`src/rtl/inpr_buffer_pkg.sv`:
```
`default_nettype none
// +--------------------------------------------------------------------------+
// | Module      : inpr_buffer_pkg                                            |
// | Description : Shared CPU constants used by the INPR input buffer:        |
// |               datapath word width, INPR buffer depth and the word type.  |
// | Ports       : none (package)                                             |
// | Revision    : 1.0  initial release                                       |
// +--------------------------------------------------------------------------+
package inpr_buffer_pkg;

  // CPU datapath word width.
  localparam int DATA_W = 18;

  // Depth of the INPR input FIFO, in words (power of two, at least 2).
  localparam int INPR_DEPTH = 4;

  typedef logic [DATA_W-1:0] word_t;

endpackage : inpr_buffer_pkg
`default_nettype wire

```
`src/rtl/inpr_buffer_if.sv`:
```
`default_nettype none
// +--------------------------------------------------------------------------+
// | Module      : inpr_buffer_if                                             |
// | Description : Bundle of the device-side handshake and the CPU-side INPR  |
// |               signals of the input buffer.                               |
// | Modports    : slave  - the buffer (accepts device words, serves CPU)     |
// |               master - device + CPU control side driving the buffer      |
// | Signals     : dev_data/dev_valid/dev_ready  device push handshake        |
// |               inpr_read_en/inpr_data/i_flag CPU pop strobe, head, flag   |
// |               count, underflow, clr_err     occupancy and error status   |
// | Revision    : 1.0  initial release                                       |
// +--------------------------------------------------------------------------+
interface inpr_buffer_if
  import inpr_buffer_pkg::*;
#(
  parameter int DEPTH = INPR_DEPTH
) ();

  localparam int CNT_W = $clog2(DEPTH) + 1;

  word_t            dev_data;
  logic             dev_valid;
  logic             dev_ready;
  logic             inpr_read_en;
  word_t            inpr_data;
  logic             i_flag;
  logic [CNT_W-1:0] count;
  logic             underflow;
  logic             clr_err;

  modport slave (
    input  dev_data,
    input  dev_valid,
    output dev_ready,
    input  inpr_read_en,
    output inpr_data,
    output i_flag,
    output count,
    output underflow,
    input  clr_err
  );

  modport master (
    output dev_data,
    output dev_valid,
    input  dev_ready,
    output inpr_read_en,
    input  inpr_data,
    input  i_flag,
    input  count,
    input  underflow,
    output clr_err
  );

endinterface : inpr_buffer_if
`default_nettype wire

```
`src/rtl/inpr_fifo_mem.sv`:
```
`default_nettype none
// +--------------------------------------------------------------------------+
// | Module      : inpr_fifo_mem                                              |
// | Description : DEPTH x DATA_W register array, one synchronous write port  |
// |               and one asynchronous read port.                            |
// | Ports       : clk      in   write clock                                  |
// |               wr_en    in   write strobe                                 |
// |               wr_addr  in   write address                                |
// |               wr_data  in   write data                                   |
// |               rd_addr  in   read address                                 |
// |               rd_data  out  array[rd_addr], combinational                |
// | Revision    : 1.0  initial release                                       |
// +--------------------------------------------------------------------------+
module inpr_fifo_mem #(
  parameter  int DATA_W = 18,
  parameter  int DEPTH  = 4,
  localparam int PTR_W  = $clog2(DEPTH)
) (
  input  wire logic              clk,
  input  wire logic              wr_en,
  input  wire logic [PTR_W-1:0]  wr_addr,
  input  wire logic [DATA_W-1:0] wr_data,
  input  wire logic [PTR_W-1:0]  rd_addr,
  output logic      [DATA_W-1:0] rd_data
);

  logic [DATA_W-1:0] mem_q [DEPTH];

  // Storage is intentionally not reset; the read side masks stale
  // contents through the occupancy count.
  for (genvar i = 0; i < DEPTH; i++) begin : g_word
    always_ff @(posedge clk) begin
      if (wr_en && (wr_addr == PTR_W'(i))) begin
        mem_q[i] <= wr_data;
      end
    end
  end

  assign rd_data = mem_q[rd_addr];

endmodule : inpr_fifo_mem
`default_nettype wire

```
`src/rtl/inpr_buffer.sv`:
```
`default_nettype none
// +--------------------------------------------------------------------------+
// | Module      : inpr_buffer                                                |
// | Description : First-word-fall-through input FIFO feeding the CPU INPR    |
// |               path. Device words are pushed over valid/ready; the CPU    |
// |               sees the head word plus an input-ready flag and pops with  |
// |               inpr_read_en. Pops while empty set a sticky underflow.     |
// | Ports       : clk   in  system clock (rising edge)                       |
// |               rst   in  synchronous active-high reset                    |
// |               bus   slave modport of inpr_buffer_if                      |
// | Revision    : 1.0  initial release                                       |
// +--------------------------------------------------------------------------+
module inpr_buffer
  import inpr_buffer_pkg::*;
#(
  parameter int DEPTH = INPR_DEPTH
) (
  input wire logic    clk,
  input wire logic    rst,
  inpr_buffer_if.slave bus
);

  localparam int               PTR_W    = $clog2(DEPTH);
  localparam int               CNT_W    = PTR_W + 1;
  localparam logic [CNT_W-1:0] FULL_CNT = CNT_W'(DEPTH);

  logic [PTR_W-1:0] wr_ptr_q, wr_ptr_d;
  logic [PTR_W-1:0] rd_ptr_q, rd_ptr_d;
  logic [CNT_W-1:0] count_q, count_d;
  logic             underflow_q, underflow_d;

  logic  empty;
  logic  full;
  logic  push;
  logic  pop;
  logic  pop_empty;
  word_t head_word;

  assign empty = (count_q == '0);
  assign full  = (count_q == FULL_CNT);

  // Ready depends only on registered occupancy and rst, so a pop in the
  // same cycle never frees a slot for a concurrent push.
  assign bus.dev_ready = !rst && !full;

  // dev_ready is already low during reset, so push cannot write memory then.
  assign push      = bus.dev_valid && bus.dev_ready;
  assign pop       = bus.inpr_read_en && !empty;
  assign pop_empty = bus.inpr_read_en && empty;

  always_comb begin
    wr_ptr_d    = wr_ptr_q;
    rd_ptr_d    = rd_ptr_q;
    count_d     = count_q;
    underflow_d = underflow_q;

    if (rst) begin
      wr_ptr_d    = '0;
      rd_ptr_d    = '0;
      count_d     = '0;
      underflow_d = 1'b0;
    end else begin
      if (push) begin
        wr_ptr_d = wr_ptr_q + PTR_W'(1);
      end
      if (pop) begin
        rd_ptr_d = rd_ptr_q + PTR_W'(1);
      end

      unique case ({push, pop})
        2'b10:   count_d = count_q + CNT_W'(1);
        2'b01:   count_d = count_q - CNT_W'(1);
        default: count_d = count_q;
      endcase

      // Set has priority over clear.
      if (pop_empty) begin
        underflow_d = 1'b1;
      end else if (bus.clr_err) begin
        underflow_d = 1'b0;
      end
    end
  end

  always_ff @(posedge clk) begin
    wr_ptr_q    <= wr_ptr_d;
    rd_ptr_q    <= rd_ptr_d;
    count_q     <= count_d;
    underflow_q <= underflow_d;
  end

  inpr_fifo_mem #(
    .DATA_W (DATA_W),
    .DEPTH  (DEPTH)
  ) u_mem (
    .clk     (clk),
    .wr_en   (push),
    .wr_addr (wr_ptr_q),
    .wr_data (bus.dev_data),
    .rd_addr (rd_ptr_q),
    .rd_data (head_word)
  );

  // Fall-through head; forced to zero when empty so stale words never leak.
  assign bus.inpr_data = empty ? '0 : head_word;
  assign bus.i_flag    = !empty;
  assign bus.count     = count_q;
  assign bus.underflow = underflow_q;

endmodule : inpr_buffer
`default_nettype wire

```
`src/flat_wrapper.sv`:
```
// flat-port wrapper written by rule: the top's interface ports become plain ports
module inpr_buffer_flat import inpr_buffer_pkg::*;
#(
  parameter int DEPTH = INPR_DEPTH
)
  (clk, rst, bus_dev_data, bus_dev_valid, bus_dev_ready, bus_inpr_read_en, bus_inpr_data, bus_i_flag, bus_count, bus_underflow, bus_clr_err);
  inpr_buffer_if #(.DEPTH(DEPTH)) bus_i ();
  input wire logic clk;
  input wire logic rst;
  input wire logic [$bits(bus_i.dev_data)-1:0] bus_dev_data;
  input wire logic [$bits(bus_i.dev_valid)-1:0] bus_dev_valid;
  output wire logic [$bits(bus_i.dev_ready)-1:0] bus_dev_ready;
  input wire logic [$bits(bus_i.inpr_read_en)-1:0] bus_inpr_read_en;
  output wire logic [$bits(bus_i.inpr_data)-1:0] bus_inpr_data;
  output wire logic [$bits(bus_i.i_flag)-1:0] bus_i_flag;
  output wire logic [$bits(bus_i.count)-1:0] bus_count;
  output wire logic [$bits(bus_i.underflow)-1:0] bus_underflow;
  input wire logic [$bits(bus_i.clr_err)-1:0] bus_clr_err;
  assign bus_i.dev_data = bus_dev_data;
  assign bus_i.dev_valid = bus_dev_valid;
  assign bus_dev_ready = bus_i.dev_ready;
  assign bus_i.inpr_read_en = bus_inpr_read_en;
  assign bus_inpr_data = bus_i.inpr_data;
  assign bus_i_flag = bus_i.i_flag;
  assign bus_count = bus_i.count;
  assign bus_underflow = bus_i.underflow;
  assign bus_i.clr_err = bus_clr_err;
  inpr_buffer #(.DEPTH(DEPTH)) u_core (.clk(clk), .rst(rst), .bus(bus_i));
endmodule
```
`config.mk`:
```
export PLATFORM = asap7
export DESIGN_NAME = inpr_buffer_flat
export DESIGN_NICKNAME = d
export VERILOG_FILES = /design/src/rtl/inpr_buffer_pkg.sv /design/src/rtl/inpr_buffer_if.sv /design/src/rtl/inpr_fifo_mem.sv /design/src/rtl/inpr_buffer.sv /design/src/flat_wrapper.sv
export SDC_FILE = /design/constraint.sdc
export NUM_CORES = 1
export LEC_CHECK = 0
export BUFFER_PORTS_ARGS = -buffer_cell BUFx2_ASAP7_75t_R
export CAP_MARGIN = 20
export CORE_MARGIN = 0.75
export CORE_UTILIZATION = 64
export CORNER = TC
export CTS_CLUSTER_SIZE = 8
export DETAILED_ROUTE_END_ITERATION = 8
export GPL_ROUTABILITY_DRIVEN = 1
export PLACE_DENSITY = 0.87
export SETUP_SLACK_MARGIN = 20.0
export SYNTH_ARGS = -nofsm -noshare
export SYNTH_HDL_FRONTEND = slang
export SYNTH_SLANG_ARGS = --single-unit
export TNS_END_PERCENT = 50
```
`constraint.sdc`:
```
# times in ps, capacitances in fF
create_clock -name clk -period 475 [get_ports clk]
set_input_delay 47.5 -clock clk [delete_from_list [all_inputs] [get_ports clk]]
set_output_delay 47.5 -clock clk [all_outputs]
set_load 2 [all_outputs]
```
`asap7_excerpts/config.mk`:
```
# Excerpt of asap7/config.mk
# The design's config.mk overrides what is set with ?=.
export DONT_USE_CELLS          = *x1p*_ASAP7* *xp*_ASAP7*
export DONT_USE_CELLS          += SDF* ICG*
export IO_PLACER_H             ?= M4
export IO_PLACER_V             ?= M5
export MIN_ROUTING_LAYER       ?= M2
export MIN_CLK_ROUTING_LAYER   ?= M4
export MAX_ROUTING_LAYER       ?= M7
```
`asap7_excerpts/tech.lef`:
```
# Excerpt of asap7/lef/asap7_tech_1x_201209.lef
LAYER M2
  TYPE ROUTING ;
  DIRECTION HORIZONTAL ;
  WIDTH 0.018 ;
  PITCH 0.045 0.036 ;
END M2
LAYER M3
  TYPE ROUTING ;
  DIRECTION VERTICAL ;
  PITCH 0.036 ;
  WIDTH 0.018 ;
END M3
LAYER M4
  TYPE ROUTING ;
  DIRECTION HORIZONTAL ;
  PITCH 0.048 ;
  WIDTH 0.024 ;
END M4
LAYER M5
  TYPE ROUTING ;
  DIRECTION VERTICAL ;
  PITCH 0.048 ;
  WIDTH 0.024 ;
END M5
LAYER M6
  TYPE ROUTING ;
  DIRECTION HORIZONTAL ;
  PITCH 0.064 ;
  WIDTH 0.032 ;
END M6
LAYER M7
  TYPE ROUTING ;
  DIRECTION VERTICAL ;
  PITCH 0.064 ;
  WIDTH 0.032 ;
  TYPE ROUTING ;
  DIRECTION VERTICAL ;
END M7
# Excerpt of asap7/lef/asap7sc7p5t_28_R_1x_220121a.lef
SITE asap7sc7p5t
  CLASS CORE ;
  SIZE 0.054 BY 0.270 ;
END asap7sc7p5t
```
`asap7_excerpts/setRC.tcl`:
```
# Excerpt of asap7/setRC.tcl
# Resistance in kohm and capacitance in fF, per um of wire. Final timing uses extracted values instead.
set_layer_rc -layer M2 -resistance 4.62311E-02 -capacitance 1.84542E-01
set_layer_rc -layer M3 -resistance 3.63251E-02 -capacitance 1.53955E-01
set_layer_rc -layer M4 -resistance 2.03083E-02 -capacitance 1.89434E-01
set_layer_rc -layer M5 -resistance 1.93005E-02 -capacitance 1.71593E-01
set_layer_rc -layer M6 -resistance 1.18619E-02 -capacitance 1.76146E-01
set_layer_rc -layer M7 -resistance 1.25311E-02 -capacitance 1.47030E-01
set_wire_rc -signal -resistance 3.23151E-02 -capacitance 1.73323E-01
set_wire_rc -clock -resistance 5.13971E-02 -capacitance 1.44549E-01
```
`asap7_excerpts/cells.lib`:
```
/* Parts of the Liberty data used for synthesis and timing (excerpt, values as in the source).
   Cells: for some kinds of gate, the type with the most total area after synthesis. It also covers
   part of the worst setup path after layout. Delay tables are given for some arcs of that path.
   Where several tables fit an arc's edges, the slowest sets its delay; tables that set no delay on
   this path are left out. All files have the units and conditions of the first. Everything else is
   left out. */
/* asap7/lib/NLDM/asap7sc7p5t_AO_RVT_TT_nldm_211120.lib.gz */
library (asap7sc7p5t_AO_RVT_TT_nldm_211120) {
  delay_model : table_lookup;
  capacitive_load_unit (1,ff);
  leakage_power_unit : "1pW";
  time_unit : "1ps";
  voltage_unit : "1V";
  input_threshold_pct_fall : 50;
  input_threshold_pct_rise : 50;
  nom_temperature : 25;
  nom_voltage : 0.7;
  output_threshold_pct_fall : 50;
  output_threshold_pct_rise : 50;
  slew_lower_threshold_pct_fall : 10;
  slew_lower_threshold_pct_rise : 10;
  slew_upper_threshold_pct_fall : 90;
  slew_upper_threshold_pct_rise : 90;
  operating_conditions (PVT_0P7V_25C) {
    process : 1;
    temperature : 25;
    voltage : 0.7;
  }
  cell (AO21x2_ASAP7_75t_R) {
    area : 0.10206;
    leakage_power () {
      value : 173.034;
    }
    pin (Y) {
      direction : output;
      function : "(A1 * A2) + (B)";
      max_capacitance : 92.16;
    }
    pin (A1) {
      direction : input;
      capacitance : 0.556339;
    }
    pin (A2) {
      direction : input;
      capacitance : 0.5718;
    }
    pin (B) {
      direction : input;
      capacitance : 0.572446;
    }
  }
}
/* asap7/lib/NLDM/asap7sc7p5t_INVBUF_RVT_TT_nldm_220122.lib.gz */
library (asap7sc7p5t_INVBUF_RVT_TT_nldm_211120) {
  lu_table_template (delay_template_7x7_x1) {
    variable_1 : input_net_transition;
    variable_2 : total_output_net_capacitance;
  }
  cell (BUFx2_ASAP7_75t_R) {
    area : 0.0729;
    pin (Y) {
      direction : output;
      function : "A";
      max_capacitance : 92.16;
      timing () {
        related_pin : "A";
        timing_sense : positive_unate;
        timing_type : combinational;
        cell_fall (delay_template_7x7_x1) {
          index_1 ("5, 10, 20, 40, 80, 160, 320");
          index_2 ("1.44, 2.88, 5.76, 11.52, 23.04, 46.08, 92.16");
          values ( \
            "18.469, 21.5177, 26.7805, 36.4587, 55.2937, 92.8053, 167.651", \
            "20.1543, 23.2247, 28.4881, 38.1668, 57.0363, 94.5265, 169.396", \
            "23.8343, 26.8191, 32.0155, 41.7962, 60.6564, 98.2173, 173.081", \
            "30.2713, 33.4216, 38.7057, 48.4234, 67.1997, 104.667, 179.54", \
            "39.1506, 42.5447, 48.1008, 57.9234, 76.8625, 114.324, 189.127", \
            "51.4428, 55.2048, 61.1634, 71.2342, 90.1515, 127.804, 202.553", \
            "67.8243, 72.1925, 78.8022, 89.4095, 108.375, 145.638, 220.33" \
          );
        }
      }
    }
    pin (A) {
      direction : input;
      capacitance : 0.534279;
    }
  }
  cell (INVx1_ASAP7_75t_R) {
    area : 0.04374;
    leakage_power () {
      value : 51.1588;
    }
    pin (Y) {
      direction : output;
      function : "!A";
      max_capacitance : 46.08;
      timing () {
        related_pin : "A";
        timing_sense : negative_unate;
        timing_type : combinational;
        cell_fall (delay_template_7x7_x1) {
          index_1 ("5, 10, 20, 40, 80, 160, 320");
          index_2 ("0.72, 1.44, 2.88, 5.76, 11.52, 23.04, 46.08");
          values ( \
            "6.00518, 8.39622, 13.0781, 22.4237, 41.1426, 78.379, 153.031", \
            "7.71302, 10.1596, 14.8368, 24.1492, 42.761, 80.0613, 154.617", \
            "10.1061, 13.3743, 18.4017, 27.697, 46.399, 83.5346, 158.105", \
            "13.269, 17.8226, 24.5832, 35.049, 53.655, 90.7296, 165.181", \
            "17.3575, 23.7179, 33.1966, 47.1425, 68.0362, 105.158, 179.514", \
            "22.5185, 31.2389, 44.3655, 63.7283, 92.1292, 134.491, 208.906", \
            "28.6074, 40.4989, 58.5851, 85.3283, 124.678, 182.428, 267.697" \
          );
        }
      }
    }
    pin (A) {
      direction : input;
      capacitance : 0.619928;
    }
  }
}
/* asap7/lib/NLDM/asap7sc7p5t_OA_RVT_TT_nldm_211120.lib.gz */
library (asap7sc7p5t_OA_RVT_TT_nldm_211120) {
  lu_table_template (delay_template_7x7_x1) {
    variable_1 : input_net_transition;
    variable_2 : total_output_net_capacitance;
  }
  cell (OA211x2_ASAP7_75t_R) {
    area : 0.11664;
    leakage_power () {
      value : 158.446;
    }
    pin (Y) {
      direction : output;
      function : "(A1 * B * C) + (A2 * B * C)";
      max_capacitance : 92.16;
      timing () {
        related_pin : "C";
        timing_sense : positive_unate;
        timing_type : combinational;
        when : "(A1 * A2 * B)";
        cell_fall (delay_template_7x7_x1) {
          index_1 ("5, 10, 20, 40, 80, 160, 320");
          index_2 ("1.44, 2.88, 5.76, 11.52, 23.04, 46.08, 92.16");
          values ( \
            "37.0058, 41.0607, 47.5157, 58.1901, 77.7215, 115.512, 190.652", \
            "38.6479, 42.7264, 49.1665, 59.8445, 79.4002, 117.215, 192.336", \
            "42.104, 46.1781, 52.5883, 63.3702, 82.926, 120.724, 195.861", \
            "49.774, 53.8421, 60.2916, 71.0875, 90.6308, 128.458, 203.58", \
            "64.0913, 68.2256, 74.6866, 85.4773, 104.973, 142.811, 217.838", \
            "86.499, 91.0953, 98.195, 109.334, 129.061, 166.855, 241.953", \
            "118.42, 123.889, 131.769, 143.737, 163.894, 201.632, 276.585" \
          );
        }
      }
    }
    pin (A1) {
      direction : input;
      capacitance : 0.488092;
    }
    pin (A2) {
      direction : input;
      capacitance : 0.516908;
    }
    pin (B) {
      direction : input;
      capacitance : 0.393812;
    }
    pin (C) {
      direction : input;
      capacitance : 0.404454;
    }
  }
}
/* asap7/lib/NLDM/asap7sc7p5t_SEQ_RVT_TT_nldm_220123.lib */
library (asap7sc7p5t_SEQ_RVT_TT_nldm_220123) {
  cell (DFFHQNx1_ASAP7_75t_R) {
    area : 0.2916;
    leakage_power () {
      value : 229.737;
    }
    pin (QN) {
      direction : output;
      function : "IQN";
      max_capacitance : 46.08;
    }
    pin (CLK) {
      direction : input;
      capacitance : 0.474736;
    }
    pin (D) {
      direction : input;
      capacitance : 0.558822;
    }
    ff (IQN,IQNN) {
      clocked_on : "CLK";
      next_state : "!D";
    }
  }
}
/* asap7/lib/NLDM/asap7sc7p5t_SIMPLE_RVT_TT_nldm_211120.lib.gz */
library (asap7sc7p5t_SIMPLE_RVT_TT_nldm_211120) {
  cell (AND4x1_ASAP7_75t_R) {
    area : 0.10206;
    leakage_power () {
      value : 92.1278;
    }
    pin (Y) {
      direction : output;
      function : "(A * B * C * D)";
      max_capacitance : 46.08;
    }
    pin (A) {
      direction : input;
      capacitance : 0.59462;
    }
    pin (B) {
      direction : input;
      capacitance : 0.552521;
    }
    pin (C) {
      direction : input;
      capacitance : 0.549304;
    }
    pin (D) {
      direction : input;
      capacitance : 0.567779;
    }
  }
}
```
Word-level counts from Yosys, hierarchy flattened:

Memories as Yosys holds them, arrays and structs flattened. A register that Yosys moved wholly into a read port is not among the register bits.
Cells that the tools add are included.

* $add $sub $neg: 4
* equal/unequal tests: 6
* mux-type cells: 23
* reductions and logical operators: 18

Operator list (number)
* 18-bit two-way mux: 4
* 18-bit OR reduction: 3
* 1-bit two-way mux: 13
* 2-bit two-way mux: 5
* 1-bit logical AND: 8
* 2-bit == test, second input constant: 3
* 3-bit one-hot mux with 2 select lines: 1
* 2-bit by 1-bit adder with 2-bit output, second input constant: 2
* 2-bit by 1-bit == test with 1-bit output, second input constant: 2
* 2-bit nonzero test: 2
* 3-bit by 1-bit adder with 3-bit output, second input constant: 1
* 3-bit == test, second input constant: 1
* 1-bit zero test: 3
* 3-bit zero test: 1
* 3-bit by 1-bit subtractor with 3-bit output, second input constant: 1
* 2-bit zero test: 1

* register bits after elaboration: 8
* bits in writable memories: 72
* bits of input ports: 23
* output and inout bits: 24
* logic and storage cells: 56
* memories: 1

Memory list
* u_core.u_mem.mem_q: depth 4, bits a word 18, read ports 1, clocked after Yosys merged registers in 1, wr ports 1, line inpr_fifo_mem.sv:27 `logic [DATA_W-1:0] mem_q [DEPTH];`

Logic depth before layout (Yosys ltp):

* word-level depth: 11
* gate-level depth with buffers: 7
* gate-level depth less buffers: 4

Cells and area by module:

Synthesis repeated with hierarchy kept, for this count alone.

* cells, all modules: 476
* area, all modules: 59.078 µm²

By module, submodules not included
* inpr_fifo_mem: times used 1, cells an instance 401, area an instance 50.170 µm², seq. area each 20.995 µm²
* inpr_buffer: times used 1, cells an instance 75, area an instance 8.908 µm², seq. area each 2.333 µm²

Least setup slack after synthesis:

OpenSTA, ideal clock, no wires.

* kind: register -> register
* start point: reg u_core.wr_ptr_q[0]
* end point: mem u_core.u_mem.mem_q[3][10]
* setup time: 17.2 ps
* data arrival time: 230.1 ps
* data required time: 457.8 ps
* path slack: 227.6 ps
* stages on the path, launching flop included: 6
* buffers on the path: 1
* period minus slack after synthesis: 247.4 ps
* path through: DFFHQNx1 NOR2x1 OA211x2 NAND2x2 BUFx3 AO21x2

* cells in the longest elaborated chain, start to end: 8
* elaborated cells between the ends (all ways): 27
* those cells by class: 3 x eq/ne; 16 x mux; 8 x reduce/logical

Ends and longest elaborated chain
* start: declaration: line inpr_buffer.sv:27 `logic [PTR_W-1:0] wr_ptr_q, wr_ptr_d;`
* start signal: assignment: line inpr_buffer.sv:86 `wr_ptr_q <= wr_ptr_d;`
* 2-bit by 1-bit == test with 1-bit output: line inpr_fifo_mem.sv:33 `if (wr_en && (wr_addr == PTR_W'(i))) begin`
* 1-bit logical AND: line inpr_fifo_mem.sv:33
* 1-bit two-way mux: line inpr_fifo_mem.sv:33
* 1-bit two-way mux (not written as such): line inpr_fifo_mem.sv:34 `mem_q[i] <= wr_data;`
* 18-bit OR reduction (no line)
* 2-bit two-way mux (no line) / 1-bit two-way mux (equally long branches) (3 in a row)
* end: declaration: line inpr_fifo_mem.sv:27

Parallel ways exist; a longest one is shown, timed or not.

Use of the excerpt's cells after synthesis:

Cells by type
* DFFHQNx1: number 82, area of all instances 23.911 µm²
* AO21x2: number 49, area of all instances 5.001 µm²
* OA211x2: number 39, area of all instances 4.549 µm²
* AND4x1: number 36, area of all instances 3.674 µm²
* INVx1: number 82, area of all instances 3.587 µm²
* BUFx2: number 18, area of all instances 1.312 µm²
* other types (24): number 175, area of all instances 18.327 µm²
* all cells: number 481, area of all instances 60.361 µm²

Cell delays on the worst setup path of the routed design:

With extracted wires. A load is pins plus wire; the timer also models wire resistance, so a delay can differ from the table's value at that load.

* kind: register -> output
* clock arrival at the launching flip-flop: 66.3 ps

Arcs
* DFFHQNx1: arc CLK -> QN, transitions rise -> rise, wire delay to the input 0.0 ps, slew at the input 40.2 ps, load capacitance 12.27 fF, arc delay 108.4 ps
* INVx1: arc A -> Y, transitions rise -> fall, wire delay to the input 3.1 ps, slew at the input 121.8 ps, load capacitance 12.81 fF, arc delay 83.8 ps
* OA211x2: arc C -> Y, transitions fall -> fall, wire delay to the input 3.2 ps, slew at the input 112.5 ps, load capacitance 0.66 fF, arc delay 70.8 ps
* OA21x2: arc A1 -> Y, transitions fall -> fall, wire delay to the input 0.0 ps, slew at the input 15.5 ps, load capacitance 0.79 fF, arc delay 24.9 ps
* BUFx2: arc A -> Y, transitions fall -> fall, wire delay to the input 0.1 ps, slew at the input 11.1 ps, load capacitance 2.18 fF, arc delay 22.0 ps

* data arrival time: 382.9 ps
* data required time: 427.5 ps
* path slack: 44.6 ps

==> summary by stage <==
Status
The flow ran to the end, and the final reports show no timing, DRC or antenna violations.

Clocking
The number of buffers inserted during clock tree synthesis is 9. The tree built by TritonCTS fans out to 82 sinks. The library cell used as clock root buffer is BUFx2_ASAP7_75t_R. The clock-pin slew of the registers on the worst-case setup and hold paths is between 40 and 50 ps. The clock latency reported for the late side of the worst-skew pair is 66 ps.

After clock tree synthesis, the flow added hold-fix buffers numbering 1. The total number of H-tree levels is 3. TritonCTS built the clock tree. The clock passes through at most 2 buffers. Post-CTS timing repair inserted 0 buffers for setup. Gates resized during post-CTS repair numbered 0.

GRT
The number of global-route vias before repair was 3955. The overall track demand over capacity in global routing is between 10% and 20%. The first global-routing pass estimated 1.73 mm of wire. Global routing finished with a remaining overflow of 0.

Entering global routing, the biggest net connects between 70 and 80 pins.

Drt
The count of nets left with antenna violations once routing finished came out at 0. The sum of routed wire segments on M2 is roughly 400 um. The wire length after detailed routing is ~1.1 mm. The count of vias placed by the detailed router is 4140.

Dividing the detail-routed wire length by the instance count gives approximately 1.8 um. Using the TritonRoute via totals, the vias-per-cell ratio works out to 7.19. Summed over all nets, wire length on M4 after detailed routing comes to 100 um. In the detailed route, the total length drawn on M3 is ~530 um. For this block, the initial DRC count from the detailed router was 127. The first detailed-routing pass ran for 3 iterations. In the routed design, unresolved DRC markers number 0. The uppermost metal layer occupied by signal nets is M5.

Synthesis
The combinational family with the most area after synthesis is compound AO/OA/AOI/OAI gates. The post-synthesis instance area is 60.4 um^2. The share of synthesized area occupied by flip-flops and latches is 39.6%. The synthesized design contains 82 register bits.

Of the total synthesized cell area, the portion taken by XOR and XNOR cells is 0.531%. Among all flip-flop cells after synthesis, the most frequent one is DFFHQNx1_ASAP7_75t_R. In this run the mean area of a mapped cell was 0.125 um^2.

The number of warnings printed during yosys synthesis is 1. The synthesized-area fraction occupied by ao, oa, aoi and oai cells is between 20% and 30%. The number of cells produced by synthesis is just under 500. Of all flip-flops after synthesis, the portion carrying an async set or reset was 0%.

The number of nets in the synthesized netlist is 504. The post-synthesis cell type count is 30. The area fraction in and, or, nand and nor cells after synthesis is a little over a fifth. The share of synthesized cell area in full adder, half adder and majority cells is 0%.

Power and ir drop
The internal power summed over all cells is 0.406 mW. The share of total power dissipated in combinational logic is 21.6%. The switching power summed over all nets is between 0.1 and 0.15 mW. The worst vdd rail ir drop is 2.92 mV. The clock network fraction of design power is around 28%. The proportion of total power due to net switching is between 20% and 30%. The total power is ~0.55 mW. The reported leakage power is 57.4 nW. Sequential cells account for 50.4% of the total power. Power spread over the standard cell area amounts to 8710 nW/um^2.

Die
Once the floorplan was initialized, standard cells occupied 66.1% of the core. The die covers 126 um^2. The number of placed I/O pins is between 40 and 50. The floorplan die height is 11.2 um. The row count is 35. The core area is 91.3 um^2. The die is between 10 and 15 um wide.

Timing
Setup violations remaining at the end of the flow were counted as 0. The largest clock skew in the final design is 5.59 ps. The worst path needs 430 ps of the cycle, external delays included. Measured against its own limit, the worst slew margin works out to 45.8%.

For the pin with the worst max-slew slack, the measured transition is 173 ps. The count of final hold-check violations is 0. The final worst-path setup slack is around 45 ps. The number of pins exceeding their max-slew limit in the final report was 0. For the final routed database, the setup TNS stands at 0 ps.

Setup repair after global routing left no endpoint under its margin. The achievable clock frequency is approximately 2.3 GHz. The final worst-path cycle share is 90.6%.

Setup path
The worst setup path is captured at an output port. The critical path data arrival time is between 300 and 400 ps. The top fanout value on the critical path is 19. At the worst endpoint, the required time is 428 ps. Across all register-to-register paths, the minimum setup slack is between 100 and 150 ps. The worst setup path is launched from a flip-flop.

The worst setup path is of the reg2out kind.

Placement
The routability congestion estimate from global placement is about 0.56. The half-perimeter wire length of the detailed placement result is 649 um. Buffers placed on the I/O ports in this run total 46. The cell area reported after detailed placement is just over 60 um^2. The number of placed instances, taps included is 559.

Before CTS, the worst setup slack after placement is 117 ps.

Finish
The final layout net count is 524. The most frequent standard cell in the layout excluding fill and tap cells is INVx1_ASAP7_75t_R. Relative to the synthesized area, the layout overhead comes to 4.78%. The final instance count without filler cells is 576. In the layout the commonest cells are INVx1_ASAP7_75t_R (82), DFFHQNx1_ASAP7_75t_R (81), BUFx2_ASAP7_75t_R (58).

The share of post-route cells with drive strength above 1 is 37.7%. The area of all placed cells without fillers is 63.2 um^2. The number of inserted diodes is 0.

Min path
The worst hold path class is in2reg.

Flow run
The tool flagged a number of max-cap violations equal to 0.
## sequential cells by signal (all words and copies together) (netlist names), named ones only
name,count
u_core.bus.count,3
u_core.u_mem.mem_q,72
u_core.wr_ptr_q,2
u_core.rd_ptr_q,2
u_core.bus.underflow,1
## stage by stage
step / util (%) / hold WS [ps]
2_1_floorplan: - / 56.1
3_3_place_gp: 66.8 / 67.2
3_5_place_dp: 66.8 / 67.7
4_1_cts: 69.2 / 3.95
5_1_grt: 69.2 / 0.792
6_report: 69.2 / 5.41
## routing by layer
metal | up-vias | global-route usage (%)
M1 | 1665 | -
M2 | 2182 | 24.1
M3 | 254 | 22.0
M4 | 39 | 2.17
M5 | 0 | 3.36
M6 | 0 | 0
M7 | - | 0
## logic make-up (layout without fill, tap and decap cells)
| logic type | Yosys count | after routing |
|---|---|---|
| xor gates and xnor gates | 2 | 2 |
| buffers and inverters | 125 | 150 |
| and+or+nand+nor | 133 | 133 |
| AOI/OAI and AO/OA | 139 | 139 |
| DFF | 82 | 82 |
## power groups by stage
stage                     sequential (mW)  combinational (mW)  clock, mW
after floorplan                     0.284               0.108          0
after global placement              0.286               0.116          0
after detailed placement            0.287               0.118          0
after CTS                           0.277               0.119      0.154
after global routing                0.279               0.125      0.160
final                               0.277               0.119      0.154
## cell usage after synthesis, drive strengths merged (3+ instances only)
| library cell | count | share of area (%) |
|---|---|---|
| OA21 | 22 | 3.7 |
| BUF | 41 | 8.4 |
| DFFHQN | 82 | 40 |
| AND3 | 42 | 6.1 |
| NAND2 | 40 | 6.1 |
| AND4 | 36 | 6.1 |
| OR3 | 7 | 1.0 |
| AO21 | 73 | 12 |
| NOR2 | 3 | 0.43 |
| OA211 | 39 | 7.5 |
| INV | 84 | 6.2 |
## final timing paths
check                           startpoint                        to  depth (start not counted)
setup / recovery                 flip-flop         bus_inpr_data[16]                          4
setup reg to reg        u_core.wr_ptr_q[1]  u_core.u_mem.mem_q[3][6]                          3
hold reg to reg   u_core.u_mem.mem_q[3][0]  u_core.u_mem.mem_q[3][0]                          2
hold / removal             bus_dev_data[8]  u_core.u_mem.mem_q[1][8]                          2
## cell type report
class,count,area [um^2]
tap,70,2.04
sequential,82,23.9
multi-input combinational,274,27.6
clock inverter,1,0.0729
timing repair buffer,50,3.75
clock buffer,15,2.08
fill,467,28.1
inverter,84,3.73
## worst max-delay path, cell delays in order (launching register included)
cell                  delay (ps)
DFFHQNx1_ASAP7_75t_R         108
INVx1_ASAP7_75t_R             84
OA211x2_ASAP7_75t_R           71
OA21x2_ASAP7_75t_R            25
BUFx2_ASAP7_75t_R             22
(Power assumes the default switching activity.)
